===== src/rtl/hough_pkg.sv =====
// Point record shared between the edge-point extractor and the Hough voter.
// An entry is either an edge pixel (x,y) or an end-of-frame marker.
package hough_pkg;

  localparam int COORD_W = 8;

  typedef struct packed {
    logic               eof;
    logic [COORD_W-1:0] x;
    logic [COORD_W-1:0] y;
  } point_t;

  localparam point_t MARKER = '{eof: 1'b1, x: '0, y: '0};

  function automatic point_t make_marker(input logic [COORD_W-1:0] y_last);
    point_t m;
    m   = MARKER;
    m.y = y_last;
    return m;
  endfunction

  function automatic point_t make_point(input logic [COORD_W-1:0] x,
                                        input logic [COORD_W-1:0] y);
    point_t p;
    p.eof = 1'b0;
    p.x   = x;
    p.y   = y;
    return p;
  endfunction

endpackage


===== src/rtl/edge_point_extract_if.sv =====
// Valid/ready point stream from the extractor (master) to the Hough voter (slave).
interface edge_point_extract_if;

  logic [hough_pkg::COORD_W-1:0] PointX;
  logic [hough_pkg::COORD_W-1:0] PointY;
  logic                          PointEof;
  logic                          PointValid;
  logic                          PointReady;

  modport master (output PointX, PointY, PointEof, PointValid, input PointReady);
  modport slave  (input PointX, PointY, PointEof, PointValid, output PointReady);

endinterface


===== src/rtl/edge_point_extract_point_fifo.sv =====
// Synchronous first-word-fall-through FIFO of point_t entries.
// The writer guarantees room; reads while empty are ignored.
module point_fifo
  import hough_pkg::*;
#(
  parameter int DEPTH = 16,
  parameter int AW    = 4
) (
  input  logic          Clk,
  input  logic          nReset,
  input  logic          wr_en,
  input  point_t        wr_data,
  input  logic          rd_en,
  output point_t        rd_data,
  output logic [AW:0]   count,
  output logic          full,
  output logic          empty
);

  point_t        mem [DEPTH];
  logic [AW-1:0] wr_ptr;
  logic [AW-1:0] rd_ptr;
  logic [AW:0]   count_q;
  logic          rd_ok;

  assign rd_ok = rd_en && !empty;

  always_ff @(posedge Clk or negedge nReset) begin
    if (!nReset) begin
      wr_ptr  <= '0;
      rd_ptr  <= '0;
      count_q <= '0;
    end else begin
      if (wr_en) wr_ptr <= wr_ptr + AW'(1);
      if (rd_ok) rd_ptr <= rd_ptr + AW'(1);
      case ({wr_en, rd_ok})
        2'b10:   count_q <= count_q + (AW+1)'(1);
        2'b01:   count_q <= count_q - (AW+1)'(1);
        default: ;
      endcase
    end
  end

  // NOTE: storage has no reset; the pointers and count alone define what is valid.
  always_ff @(posedge Clk) begin
    if (wr_en) mem[wr_ptr] <= wr_data;
  end

  assign count   = count_q;
  assign empty   = (count_q == '0);
  assign full    = (count_q == (AW+1)'(DEPTH));
  assign rd_data = empty ? '0 : mem[rd_ptr];

endmodule


===== src/rtl/edge_point_extract.sv =====
// Thresholds the edge-magnitude stream, tracks pixel coordinates and queues
// edge points plus end-of-frame markers for the Hough voter.
module edge_point_extract
  import hough_pkg::*;
#(
  parameter int DEPTH = 16,
  parameter int AW    = 4
) (
  input  logic               Clk,
  input  logic               nReset,
  input  logic [COORD_W-1:0] PixelIn,
  input  logic               FrameIn,
  input  logic               LineIn,
  input  logic [COORD_W-1:0] Width,
  input  logic [COORD_W-1:0] Threshold,
  output logic               Overflow,
  edge_point_extract_if.master points
);

  localparam logic [COORD_W-1:0] COORD_MAX = '1;

  logic [COORD_W-1:0] x_q, y_q, x_d, y_d;
  logic               armed_q, armed_d;
  logic               hit, marker;
  logic               s1_push_q;
  point_t             s1_entry_q;

  logic               pop, wr_en, drop;
  logic [AW:0]        count, eff_count;
  logic               full, empty;
  point_t             head;

  // NOTE: every combinational output gets a default first so no path infers a latch.
  always_comb begin
    x_d     = x_q;
    y_d     = y_q;
    armed_d = armed_q;
    if (FrameIn) begin
      x_d     = '0;
      y_d     = '0;
      armed_d = 1'b1;
    end else if (LineIn) begin
      x_d = '0;
      if (y_q != COORD_MAX) y_d = y_q + COORD_W'(1);
    end else if (x_q != COORD_MAX) begin
      x_d = x_q + COORD_W'(1);
    end
  end

  // Column 0 and row 0 are filter border outputs and never qualify.
  assign hit = armed_d && (x_d != '0) && (x_d < Width) && (y_d != '0)
            && (PixelIn >= Threshold);
  assign marker = FrameIn && armed_q;

  // NOTE: state registers use non-blocking assignments so all flops update together.
  always_ff @(posedge Clk or negedge nReset) begin
    if (!nReset) begin
      x_q        <= '0;
      y_q        <= '0;
      armed_q    <= 1'b0;
      s1_push_q  <= 1'b0;
      s1_entry_q <= '0;
    end else begin
      x_q        <= x_d;
      y_q        <= y_d;
      armed_q    <= armed_d;
      s1_push_q  <= hit || marker;
      s1_entry_q <= marker ? make_marker(y_q) : make_point(x_d, y_d);
    end
  end

  // Admission sees the slot freed by a same-cycle pop; the last slot is kept for the marker.
  assign pop       = !empty && points.PointReady;
  assign eff_count = count - (AW+1)'(pop);

  always_comb begin
    wr_en = 1'b0;
    if (s1_push_q) begin
      if (s1_entry_q.eof) wr_en = !full || pop;
      else                wr_en = (eff_count < (AW+1)'(DEPTH-1));
    end
  end

  assign drop = s1_push_q && !wr_en;

  always_ff @(posedge Clk or negedge nReset) begin
    if (!nReset)      Overflow <= 1'b0;
    else if (drop)    Overflow <= 1'b1;
    else if (FrameIn) Overflow <= 1'b0;
  end

  point_fifo #(
    .DEPTH (DEPTH),
    .AW    (AW)
  ) u_fifo (
    .Clk     (Clk),
    .nReset  (nReset),
    .wr_en   (wr_en),
    .wr_data (s1_entry_q),
    .rd_en   (points.PointReady),
    .rd_data (head),
    .count   (count),
    .full    (full),
    .empty   (empty)
  );

  assign points.PointValid = !empty;
  assign points.PointX     = head.x;
  assign points.PointY     = head.y;
  assign points.PointEof   = head.eof;

endmodule


===== src/flat_wrapper.sv =====
// flat-port wrapper written by rule: the top's interface ports become plain ports
module edge_point_extract_flat import hough_pkg::*;
#(
  parameter int DEPTH = 16,
  parameter int AW    = 4
)
  (Clk, nReset, PixelIn, FrameIn, LineIn, Width, Threshold, Overflow, points_PointX, points_PointY, points_PointEof, points_PointValid, points_PointReady);
  edge_point_extract_if points_i ();
  input  logic Clk;
  input  logic nReset;
  input  logic [COORD_W-1:0] PixelIn;
  input  logic FrameIn;
  input  logic LineIn;
  input  logic [COORD_W-1:0] Width;
  input  logic [COORD_W-1:0] Threshold;
  output logic Overflow;
  output wire logic [$bits(points_i.PointX)-1:0] points_PointX;
  output wire logic [$bits(points_i.PointY)-1:0] points_PointY;
  output wire logic [$bits(points_i.PointEof)-1:0] points_PointEof;
  output wire logic [$bits(points_i.PointValid)-1:0] points_PointValid;
  input wire logic [$bits(points_i.PointReady)-1:0] points_PointReady;
  assign points_PointX = points_i.PointX;
  assign points_PointY = points_i.PointY;
  assign points_PointEof = points_i.PointEof;
  assign points_PointValid = points_i.PointValid;
  assign points_i.PointReady = points_PointReady;
  edge_point_extract #(.DEPTH(DEPTH), .AW(AW)) u_core (.Clk(Clk), .nReset(nReset), .PixelIn(PixelIn), .FrameIn(FrameIn), .LineIn(LineIn), .Width(Width), .Threshold(Threshold), .Overflow(Overflow), .points(points_i));
endmodule

===== config.mk =====
export PLATFORM = asap7
export DESIGN_NAME = edge_point_extract_flat
export DESIGN_NICKNAME = d
export VERILOG_FILES = /design/src/rtl/hough_pkg.sv /design/src/rtl/edge_point_extract_if.sv /design/src/rtl/edge_point_extract_point_fifo.sv /design/src/rtl/edge_point_extract.sv /design/src/flat_wrapper.sv
export SDC_FILE = /design/constraint.sdc
export NUM_CORES = 1
export LEC_CHECK = 0
export BUFFER_PORTS_ARGS = -buffer_cell BUFx2_ASAP7_75t_R
export CAP_MARGIN = 5
export CORE_UTILIZATION = 55
export CORNER = BC
export CTS_CLUSTER_SIZE = 16
export DETAILED_ROUTE_END_ITERATION = 16
export PLACE_DENSITY = 0.75
export REMOVE_ABC_BUFFERS = 1
export SYNTH_ARGS = -nofsm -noshare
export SYNTH_HDL_FRONTEND = slang
export SYNTH_SLANG_ARGS = --single-unit

===== constraint.sdc =====
# times in ps, capacitances in fF
create_clock -name Clk -period 378 [get_ports Clk]
set_input_delay 18.9 -clock Clk [delete_from_list [all_inputs] [get_ports Clk]]
set_output_delay 18.9 -clock Clk [all_outputs]
set_load 5 [all_outputs]

==> key figures, run 1 <==
Setup path
  – R2r endpoint: u_core.u_fifo.mem[9][9]
  – R2R depth: 8
  – Startpoint Class: register
  – Worst R2R Setup Slack: 54 ps
  – WP data required: 359 ps
  – Crit end category: primary output
  – Arrival @ worst endpoint: 354 ps
  – CP Class: reg -> out
  – Reg-to-Reg Start: u_core.u_fifo.count[3]
  – Crit path max fanout: 91

STA
  – Clock skew: 4.371 ps
  – Worst Tran Pin Value: ~160 ps
  – Setup TNS: 0 ps
  – WHS: -1.190 ps
  – Final Hold Viols: 1
  – Slew margin rel.: 0.5123
  – Unrepaired setup endpoints after global routing: no
  – Max Freq: 2681 MHz
  – Setup violators final: 0
  – Crit path time final: ~370 ps
  – Final Slew Violations: 0
  – Final period utilization: 0.9869

CTS
  – H-tree depth: 2
  – Inserted Clock Buffers: 37
  – Cts repair resizes: 0
  – CTS tree: done
  – Worst-Skew Late Latency: 72 ps
  – Clk slew on worst S/H paths: about 12 ps
  – Clock sink count: 313
  – Clock buffer depth: 3
  – Root Driver: BUFx4

Finish
  – Ant diodes: 0
  – Post-Layout Cell Count: 1946
  – Area added between synthesis and finish: 5.350%
  – Fin nets: 1803
  – Final core utilization: 0.5890
  – Fraction of layout cells with a size suffix above 1: 0.3242

Route
  – Pre-Repair DR Iteration Count: 4
  – Number of remaining DRC errors: 0
  – WL/cell: 2.387 um
  – Post-DRT Antenna Nets: 0
  – Via count: 15609
  – Routed WL: between 4000 and 5000 um
  – Initial DRC count: about 350
  – Via density: 8.021

Synthesis
  – Ranking of synthesized cells by area: DFFHQNx1 (35%), AOI21x1 (10%), DFFASRHQNx1 (6.9%)
  – Post-synth top flop: DFFHQNx1
  – Top cells by instance count after synthesis: DFFHQNx1 (272), AOI21x1 (202), AND3x1 (175), OA21x2 (141), BUFx2 (138)
  – Cells after Synth: 1737
  – Share of the synthesized area in the top cell type: 0.3506
  – Top-count cell post-synth: DFFHQNx1
  – Asr flop ratio synth: 0.1310
  – Register bit total from synthesis: 313
  – Ys Warns: 1
  – Yosys top cell by area: DFFHQNx1
  – Syn avg cell area: 0.1302 um^2
  – Yosys cell types: 43
  – Mapped cell area: 226.2 um^2
  – Sequential share of the synthesized area: 0.4193

GRT
  – Total GRT Usage: 0.1117
  – Vias in the first global route: roughly 14000
  – Global-route wire length before repair: between 7000 and 8000 um
  – GRT overflow: 0
  – Largest net degree at the start of global routing: 92

Run status
  – Status: complete, but fails checks
  – Failing checks: negative hold slack

Floorplan
  – Row cnt: 74
  – Die W: 22.28 um
  – Top Ports: 48
  – Die area: 496.4 um^2
  – Die Y: between 20 and 25 um
  – Starting Density: 0.5591
  – Core box area: 404.6 um^2

Power
  – Pwr Total: 6.882 mW
  – Worst VDD drop: 0.01159 V
  – P_leak: 143.3 nW
  – Power per cell area: 28880 nW/um^2

Placement
  – IO buf count: 47
  – GP Congestion: about 0.55
  – Dpl cells: 1862
  – Post-DP HPWL: 3001 um

Run
  – MaxCap Viol Count: 0

Hold path
  – Worst min-delay path class: in -> async
-- power breakdown --
| part | internal, mW | switching, mW |
|---|---|---|
| sequential | 2.26 | 0.454 |
| clock | 0.532 | 0.439 |
| combinational | 1.65 | 1.54 |
| total | 4.45 | 2.43 |
-- cells in the final DEF, fill, tap and decap left out, drive strengths merged, types with 2 or more instances in the layout --
cell type and count:
AND2 128, AND3 176, AND4 7, AO21 128, AO22 2, AOI21 202
AOI211 3, BUF 174, DFFASRHQN 41, DFFHQN 272, FA 2, INV 120
NAND2 129, NOR2 14, OA21 141, OA211 86, OAI21 17, OR2 26
OR3 50, OR4 10, OR5 5, TIEHI 41, XNOR2 12, XOR2 2
-- cell families after synthesis --
family,count (synthesis),share of synthesized area
other,1,0.0001933
flip-flops,313,0.4193
AO/OA/AOI/OAI,586,0.2792
AND/OR/NAND/NOR,547,0.2147
adder cells (fa/ha/maj),3,0.002385
buffers and inverters,273,0.07431
XOR/XNOR,14,0.009925
-- sequential cells by signal, indices dropped and copies added (netlist names) --
| register | cells |
|---|---|
| u_core.Overflow | 1 |
| u_core.u_fifo.rd_ptr | 4 |
| u_core.u_fifo.mem | 272 |
| u_core.s1_entry_q | 10 |
| u_core.s1_push_q | 1 |
| u_core.y_q | 8 |
| u_core.armed_q | 1 |
| u_core.x_q | 7 |
| u_core.u_fifo.wr_ptr | 4 |
| u_core.u_fifo.count | 5 |
-- worst max-delay path by stage --
| stage | startpoint | endpoint | slack [ps] |
|---|---|---|---|
| final | u_core.u_fifo.rd_ptr[0] | points_PointX[1] | 5 |
| after global routing | u_core.u_fifo.rd_ptr[0] | points_PointEof | 2 |
| after CTS | u_core.u_fifo.rd_ptr[0] | points_PointX[1] | 16 |
| after detailed placement | u_core.u_fifo.count[3] | u_core.u_fifo.count[3] | 66 |
| after global placement | u_core.u_fifo.count[3] | u_core.u_fifo.count[3] | 67 |
| after floorplan | u_core.u_fifo.rd_ptr[0] | points_PointX[0] | -569 |
-- worst max-delay path, cell delays in order, from the launching register on --
cell and delay [ps]:
DFFASRHQNx1 48, BUFx6f 41, BUFx6f 36, NAND2x1 9
OA211x2 28, OR3x1 20, OA211x2 27, OA21x2 17
BUFx2 20
-- metal layers --
metal / vias up / wire (um) / track usage
M7: - / 0 / 0
M1: 5955 / - / -
M2: 8708 / 1799 / 0.2704
M3: 870 / 2342 / 0.2318
M6: 0 / 0 / 0
M5: 0 / 77 / 0.01857
M4: 76 / 424 / 0.02099
-- area by class of cell --
class	instances	area [um^2]
clock buffers	63	8.413
clock inverters	2	0.08748
fillers	2117	166.3
inverters	118	5.190
multi-input cells	1150	114.5
flip-flops and latches	313	94.86
well taps	148	4.316
tie cells	41	1.793
repair buffers	111	9.156
-- repair_timing --
| action | 4_1_cts | 5_1_grt |
|---|---|---|
| endpoints found under the setup margin | 0 | 0 |
| endpoints found under the hold margin | 68 | 0 |
| hold buffers | 19 | 0 |
| setup buffers | 0 | 0 |
-- metrics by stage --
step / cell area (um^2) / hold WS [ps] / setup WS (ps)
2_1_floorplan: 216.3 / 1.997 / -568.6
3_3_place_gp: 228.4 / 34.80 / 66.63
3_5_place_dp: 228.4 / 35.02 / 65.54
4_1_cts: 238.3 / 0.03308 / 15.57
5_1_grt: 238.3 / 0.1851 / 2.320
6_report: 238.3 / -1.190 / 4.948
No activity file was read; power rests on OpenSTA's default activity.
==> run 2: changes to the inputs <==
--- a/config.mk
+++ b/config.mk
@@ -11,7 +11,7 @@
 export CORNER = BC
 export CTS_CLUSTER_SIZE = 16
 export DETAILED_ROUTE_END_ITERATION = 16
-export PLACE_DENSITY = 0.75
+export PLACE_DENSITY_LB_ADDON = 0.25
 export REMOVE_ABC_BUFFERS = 1
 export SYNTH_ARGS = -nofsm -noshare
 export SYNTH_HDL_FRONTEND = slang
==> key figures, run 2 (same netlist as run 1, synthesis figures left out) <==
STA
  – Final Slew Violations: 0
  – Crit path time final: 374.9 ps
  – Slew margin rel.: 0.5022
  – Max Freq: ~2700 MHz
  – Setup violators final: 0
  – WHS: approximately 1.9 ps
  – Worst Tran Pin Value: 159.3 ps
  – Final period utilization: 0.9919
  – Final Hold Viols: 0
  – Clock skew: 5.058 ps

CTS
  – Inserted Clock Buffers: 37
  – Worst-Skew Late Latency: between 70 and 80 ps
  – Clk slew on worst S/H paths: 12 ps
  – Clock sink count: 313
  – H-tree depth: 2
  – CTS tree: done
  – Root Driver: BUFx4
  – Clock buffer depth: 3

Placement
  – Placed Instance Area: 228.8 um^2
  – GP Congestion: around 0.56
  – IO buf count: 47
  – Post-DP HPWL: ~3100 um
  – Dpl cells: 1866

Setup path
  – Worst path buffer plus inverter count: 4
  – Startpoint Class: register
  – Cell family with most CP delay: simple AND/OR/NAND/NOR gates
  – Crit-path cells: BUFx3 -> BUFx12f -> AND2x4 -> AO21x1 -> OR2x2 -> OA211x2 -> OR3x1 -> INVx1 -> OA21x2 -> BUFx2
  – Crit path max fanout: 89
  – WP data required: 359 ps
  – Arrival @ worst endpoint: 356 ps
  – Crit end category: primary output
  – Crit path largest cell delay: between 50 and 60 ps
  – Critical path's slowest cell: DFFASRHQNx1
  – CP Class: reg -> out

Power
  – Worst VDD drop: 0.009642 V
  – P_leak: between 100 and 150 nW
  – Power per cell area: just under 30000 nW/um^2
  – Pwr Total: 6.976 mW

Finish
  – Biggest regs: u_core.u_fifo.mem (272), u_core.s1_entry_q (10), u_core.y_q (8)
  – Ant diodes: 0
  – Final core utilization: 0.5928
  – Fin nets: between 1500 and 2000
  – Most frequent cells in the layout: DFFHQNx1 (272), AOI21x1 (202), AND3x1 (175)
  – Area added between synthesis and finish: 6.026%
  – Post-Layout Cell Count: 1952
  – Max reg flops: 272
  – Final instance area: ~240 um^2
  – Commonest non-fill, non-tap cell in the layout: DFFHQNx1
  – Fraction of layout cells with a size suffix above 1: 0.3276
  – Biggest register: u_core.u_fifo.mem

Floorplan
  – Starting Density: 0.5591
  – Row cnt: 74
  – Die W: around 22 um
  – Die Y: 22.28 um
  – Core box area: 404.6 um^2
  – Top Ports: 48
  – Die area: 496.4 um^2

Route
  – Number of remaining DRC errors: 0
  – WL/cell: 2.494 um
  – Post-DRT Antenna Nets: 0
  – Via count: 15743
  – Initial DRC count: 309
  – Via density: 8.065
  – Routed WL: 4868 um
  – Pre-Repair DR Iteration Count: 4

GRT
  – Total GRT Usage: 0.1177
  – GRT overflow: 0
  – Largest net degree at the start of global routing: 90
  – Vias in the first global route: 14524
  – Global-route wire length before repair: approximately 7700 um

Run status
  – Status: complete, no violations

Hold path
  – Worst min-delay path class: in -> async

Run
  – MaxCap Viol Count: 0
run 2: cell types whose count changed in the layout (fill, tap and decap cells not counted), moves of 2 or more:
cell    before  now
BUFx2       85   82
BUFx3       38   44
BUFx6f       7    5
BUFx8       32   35
INVx1      118  116
run 2: worst reg2reg max path, stage by stage (launching register included):
cell         delay [ps]
DFFASRHQNx1          53
AND4x1               33
AO21x2               22
AOI211x1             29
BUFx3                28
AND3x1               36
BUFx3                31
NAND2x1              12
BUFx3                31
OA21x2               28
run 2: worst paths after layout:
| check | end | depth (start not counted) | start | slack [ps] |
|---|---|---|---|---|
| min in group Clk | u_core.x_q[0] | 5 | FrameIn | 5 |
| max in group asynchronous | u_core.u_fifo.wr_ptr[0] | 4 | nReset | 344 |
| max | points_PointY[7] | 10 | u_core.u_fifo.rd_ptr[0] | 3 |
| min reg2reg | u_core.u_fifo.mem[10][0] | 1 | u_core.u_fifo.mem[10][0] | 35 |
| min | u_core.y_q[0] | 4 | nReset | 2 |
| max reg2reg | u_core.u_fifo.mem[11][8] | 9 | u_core.u_fifo.count[2] | 66 |
run 2: timing repair:
action                                  4_1_cts  5_1_grt
setup buffers                                 0        1
gates resized for setup                       1        6
endpoints found under the hold margin        68        0
endpoints found under the setup margin        4       11
gates cloned                                  0        1
hold buffers                                 18        0
pin swaps                                     0        1
run 2: cell type report:
cell class / count / area [um^2]
tap: 148 / 4.316
clock inverter: 2 / 0.4228
multi-input combinational: 1150 / 114.6
sequential: 313 / 94.86
clock buffer: 64 / 8.719
inverter: 118 / 5.190
timing repair buffer: 116 / 9.987
fill: 2082 / 164.7
tie: 41 / 1.793
run 2: power breakdown:
group | switching, mW | leakage (nW) | internal, mW | total (mW)
sequential | 0.452 | 44.0 | 2.26 | 2.71
clock | 0.451 | 7.28 | 0.557 | 1.01
combinational | 1.57 | 93.6 | 1.69 | 3.25
run 2: metrics by stage:
stage / setup slack, ps / TNS, ps
after detailed placement: 70.83 / 0
after floorplan: -568.6 / -15011
after global placement: 74.07 / 0
final: 3.064 / 0
after CTS: 1.333 / 0
after global routing: -1.839 / -2.349
run 2: layer usage:
metal / track usage / wire (um) / vias up
M2: 0.2787 / 1821 / 8773
M6: 0 / 0 / 0
M7: 0 / 0 / -
M3: 0.2489 / 2464 / 930
M1: - / - / 5966
M4: 0.02107 / 489 / 74
M5: 0.02074 / 93 / 0
==> run 3: changes to the inputs <==
--- a/config.mk
+++ b/config.mk
@@ -5,6 +5,7 @@
 export SDC_FILE = /design/constraint.sdc
 export NUM_CORES = 1
 export LEC_CHECK = 0
+export ABC_AREA = 1
 export BUFFER_PORTS_ARGS = -buffer_cell BUFx2_ASAP7_75t_R
 export CAP_MARGIN = 5
 export CORE_UTILIZATION = 55
==> key figures, run 3 <==
Setup path
  – Setup crit end: points_PointY[0]
  – Critical Path Stages: 8
  – WP data required: 359 ps
  – Startpoint Class: register
  – Crit path largest cell delay: 69 ps
  – R2R depth: 14
  – Crit-path cells: BUFx4 -> AO21x1 -> AO21x1 -> OA211x2 -> AOI21x1 -> NAND2x1 -> AOI21x1 -> BUFx2
  – Worst R2R Setup Slack: 38 ps
  – R2r endpoint: u_core.u_fifo.count[3]
  – Worst setup path startpoint: u_core.u_fifo.rd_ptr[0]
  – Critical path's slowest cell: DFFASRHQNx1
  – Reg-to-Reg Start: u_core.u_fifo.count[2]
  – Worst path buffer plus inverter count: 2
  – Crit path max fanout: 52
  – CP Class: reg -> out
  – Cell family with most CP delay: compound AO/OA/AOI/OAI gates
  – Crit end category: primary output
  – Arrival @ worst endpoint: 350 ps

Finish
  – Post-Layout Cell Count: 1948
  – Commonest non-fill, non-tap cell in the layout: AO21x1
  – Area added between synthesis and finish: 6.218%
  – Final instance area: 239.4 um^2
  – Most frequent cells in the layout: AO21x1 (316), DFFHQNx1 (272), OAI21x1 (258)
  – Final core utilization: 0.5932
  – Fraction of layout cells with a size suffix above 1: 0.1789
  – Biggest register: u_core.u_fifo.mem
  – Max reg flops: 272
  – Fin nets: 1805
  – Biggest regs: u_core.u_fifo.mem (272), u_core.s1_entry_q (10), u_core.y_q (8)
  – Ant diodes: 0

STA
  – Final period utilization: 0.9761
  – PnR worst setup slack: roughly 9 ps
  – Max Freq: 2710 MHz
  – Setup violators final: 0
  – WHS: 3.861 ps
  – Slew margin rel.: 0.4910
  – Setup TNS: 0 ps
  – Final Hold Viols: 0
  – Crit path time final: 369.0 ps
  – Final Slew Violations: 0
  – Worst Tran Pin Value: 162.9 ps
  – Clock skew: 6.181 ps

Route
  – Routed WL: ~4800 um
  – Via density: 7.857
  – Post-DRT Antenna Nets: 0
  – Number of remaining DRC errors: 0
  – Wl on M2: 1856 um
  – Pre-Repair DR Iteration Count: 6
  – Via count: 15306
  – WL M4: 454 um
  – M3 WL: 2388 um
  – WL/cell: between 2 and 2.5 um
  – Initial DRC count: 325
  – Max layer used: M5

Power
  – Power per cell area: 27240 nW/um^2
  – P_leak: 129.6 nW
  – Worst VDD drop: 0.008216 V
  – Pwr Total: 6.521 mW

Placement
  – Setup Slack @ Placement: 42.53 ps
  – Placed Instance Area: 228.3 um^2
  – Dpl cells: between 1500 and 2000
  – Post-DP HPWL: 3030 um
  – GP Congestion: between 0.5 and 0.6
  – IO buf count: 47

CTS
  – H-tree depth: 2
  – Postcts setup bufs: 0
  – Root Driver: BUFx4
  – CTS tree: done
  – Worst-Skew Late Latency: 73 ps
  – Clock sink count: 313
  – Clock buffer depth: 3
  – Inserted Clock Buffers: 38
  – Clk slew on worst S/H paths: 12 ps

Synthesis
  – Register bit total from synthesis: about 310
  – Syn avg cell area: 0.1306 um^2
  – Ranking of synthesized cells by area: DFFHQNx1 (35%), OAI21x1 (13%), AO21x1 (12%)
  – Sequential share of the synthesized area: 0.4209
  – Top cells by instance count after synthesis: AO21x1 (316), DFFHQNx1 (272), OAI21x1 (258), NAND2x1 (244), INVx1 (158)
  – Yosys cell types: 33
  – Post-synth top flop: DFFHQNx1
  – Top-count cell post-synth: AO21x1
  – Yosys top cell by area: DFFHQNx1
  – Ys Warns: 1
  – Asr flop ratio synth: 0.1310
  – Cells after Synth: 1726
  – Share of the synthesized area in the top cell type: 0.3520
  – Mapped cell area: ~230 um^2

Hold path
  – Worst min-delay path class: in -> reg

Floorplan
  – Top Ports: 48
  – Die area: approximately 500 um^2
  – Core box area: 403.5 um^2
  – Die Y: 22.24 um
  – Row cnt: 74
  – Die W: 22.24 um
  – Starting Density: 0.5585

Run status
  – Status: complete, no violations

GRT
  – Global-route wire length before repair: 7337 um
  – Total GRT Usage: 0.1134
  – Vias in the first global route: 13877
  – Largest net degree at the start of global routing: 66
  – GRT overflow: 0

Run
  – MaxCap Viol Count: 0
run 3: changes by cell type after synthesis, sizes merged, moves of 10 or more:
cell   previous run  this run
OAI21            17       258
OA21            141        49
AND3            176         9
AOI21           202        53
NAND2           129       249
AND2            128         8
OR2              26         2
INV             118       158
OR3              50         0
AO221             1        17
NOR2             14        49
OA211            86        56
AO21            128       316
XNOR2            12         2
run 3: worst reg2reg max path, stage delays in order (launching register included):
cell and delay, ps:
DFFASRHQNx1 55, NAND2x2 20, NOR2x2 13, AOI21x1 24, OAI21x1 14, AOI21x1 13, INVx1 9, NAND2x1 18
INVx1 24, FAx1 38, INVx1 19, FAx1 27, AO21x1 17, OA21x2 16, XNOR2x2 20
run 3: layer usage:
metal / GRT usage / vias up
M2: 0.2743 / 8576
M3: 0.2378 / 833
M7: 0 / -
M6: 0 / 0
M5: 0.01616 / 0
M4: 0.02053 / 72
M1: - / 5825
run 3: timing repair:
item                                    4_1_cts  5_1_grt
endpoints found under the hold margin        62        1
endpoints found under the setup margin        0        2
gates resized for setup                       0        1
hold buffers                                 20        1
run 3: logic make-up after synthesis:
family / after synthesis / synth area share
AOI/OAI and AO/OA: 756 / 0.3502
xor gates and xnor gates: 13 / 0.009252
adders and majority gates: 3 / 0.002394
buffers and inverters: 309 / 0.08327
DFF: 313 / 0.4209
other: 1 / 0.0001941
and+or+nand+nor: 331 / 0.1338
run 3: area by class of cell:
type	count	area, um^2
inverter	158	6.926
multi-input combinational	1104	111.9
timing repair buffer	118	10.10
clock buffer	65	9.404
tap	148	4.316
tie	41	1.793
fill	2110	164.2
sequential	313	94.86
clock inverter	1	0.07290
run 3: worst min path at each step:
stage | from | cells after the start | slack [ps] | endpoint
floorplan | nReset | 0 | 2 | u_core.Overflow
global placement | u_core.armed_q | 1 | 41 | u_core.armed_q
detailed placement | u_core.armed_q | 1 | 41 | u_core.armed_q
CTS | FrameIn | 5 | 0.7 | u_core.y_q[1]
global route | FrameIn | 5 | 2 | u_core.y_q[1]
finish | Width[7] | 6 | 4 | u_core.s1_push_q
run 3: power breakdown:
group	leakage [nW]	internal (mW)	switching (mW)
Clock	7.87	0.608	0.455
Combinational	75.1	1.36	1.70
Sequential	46.7	2.09	0.304
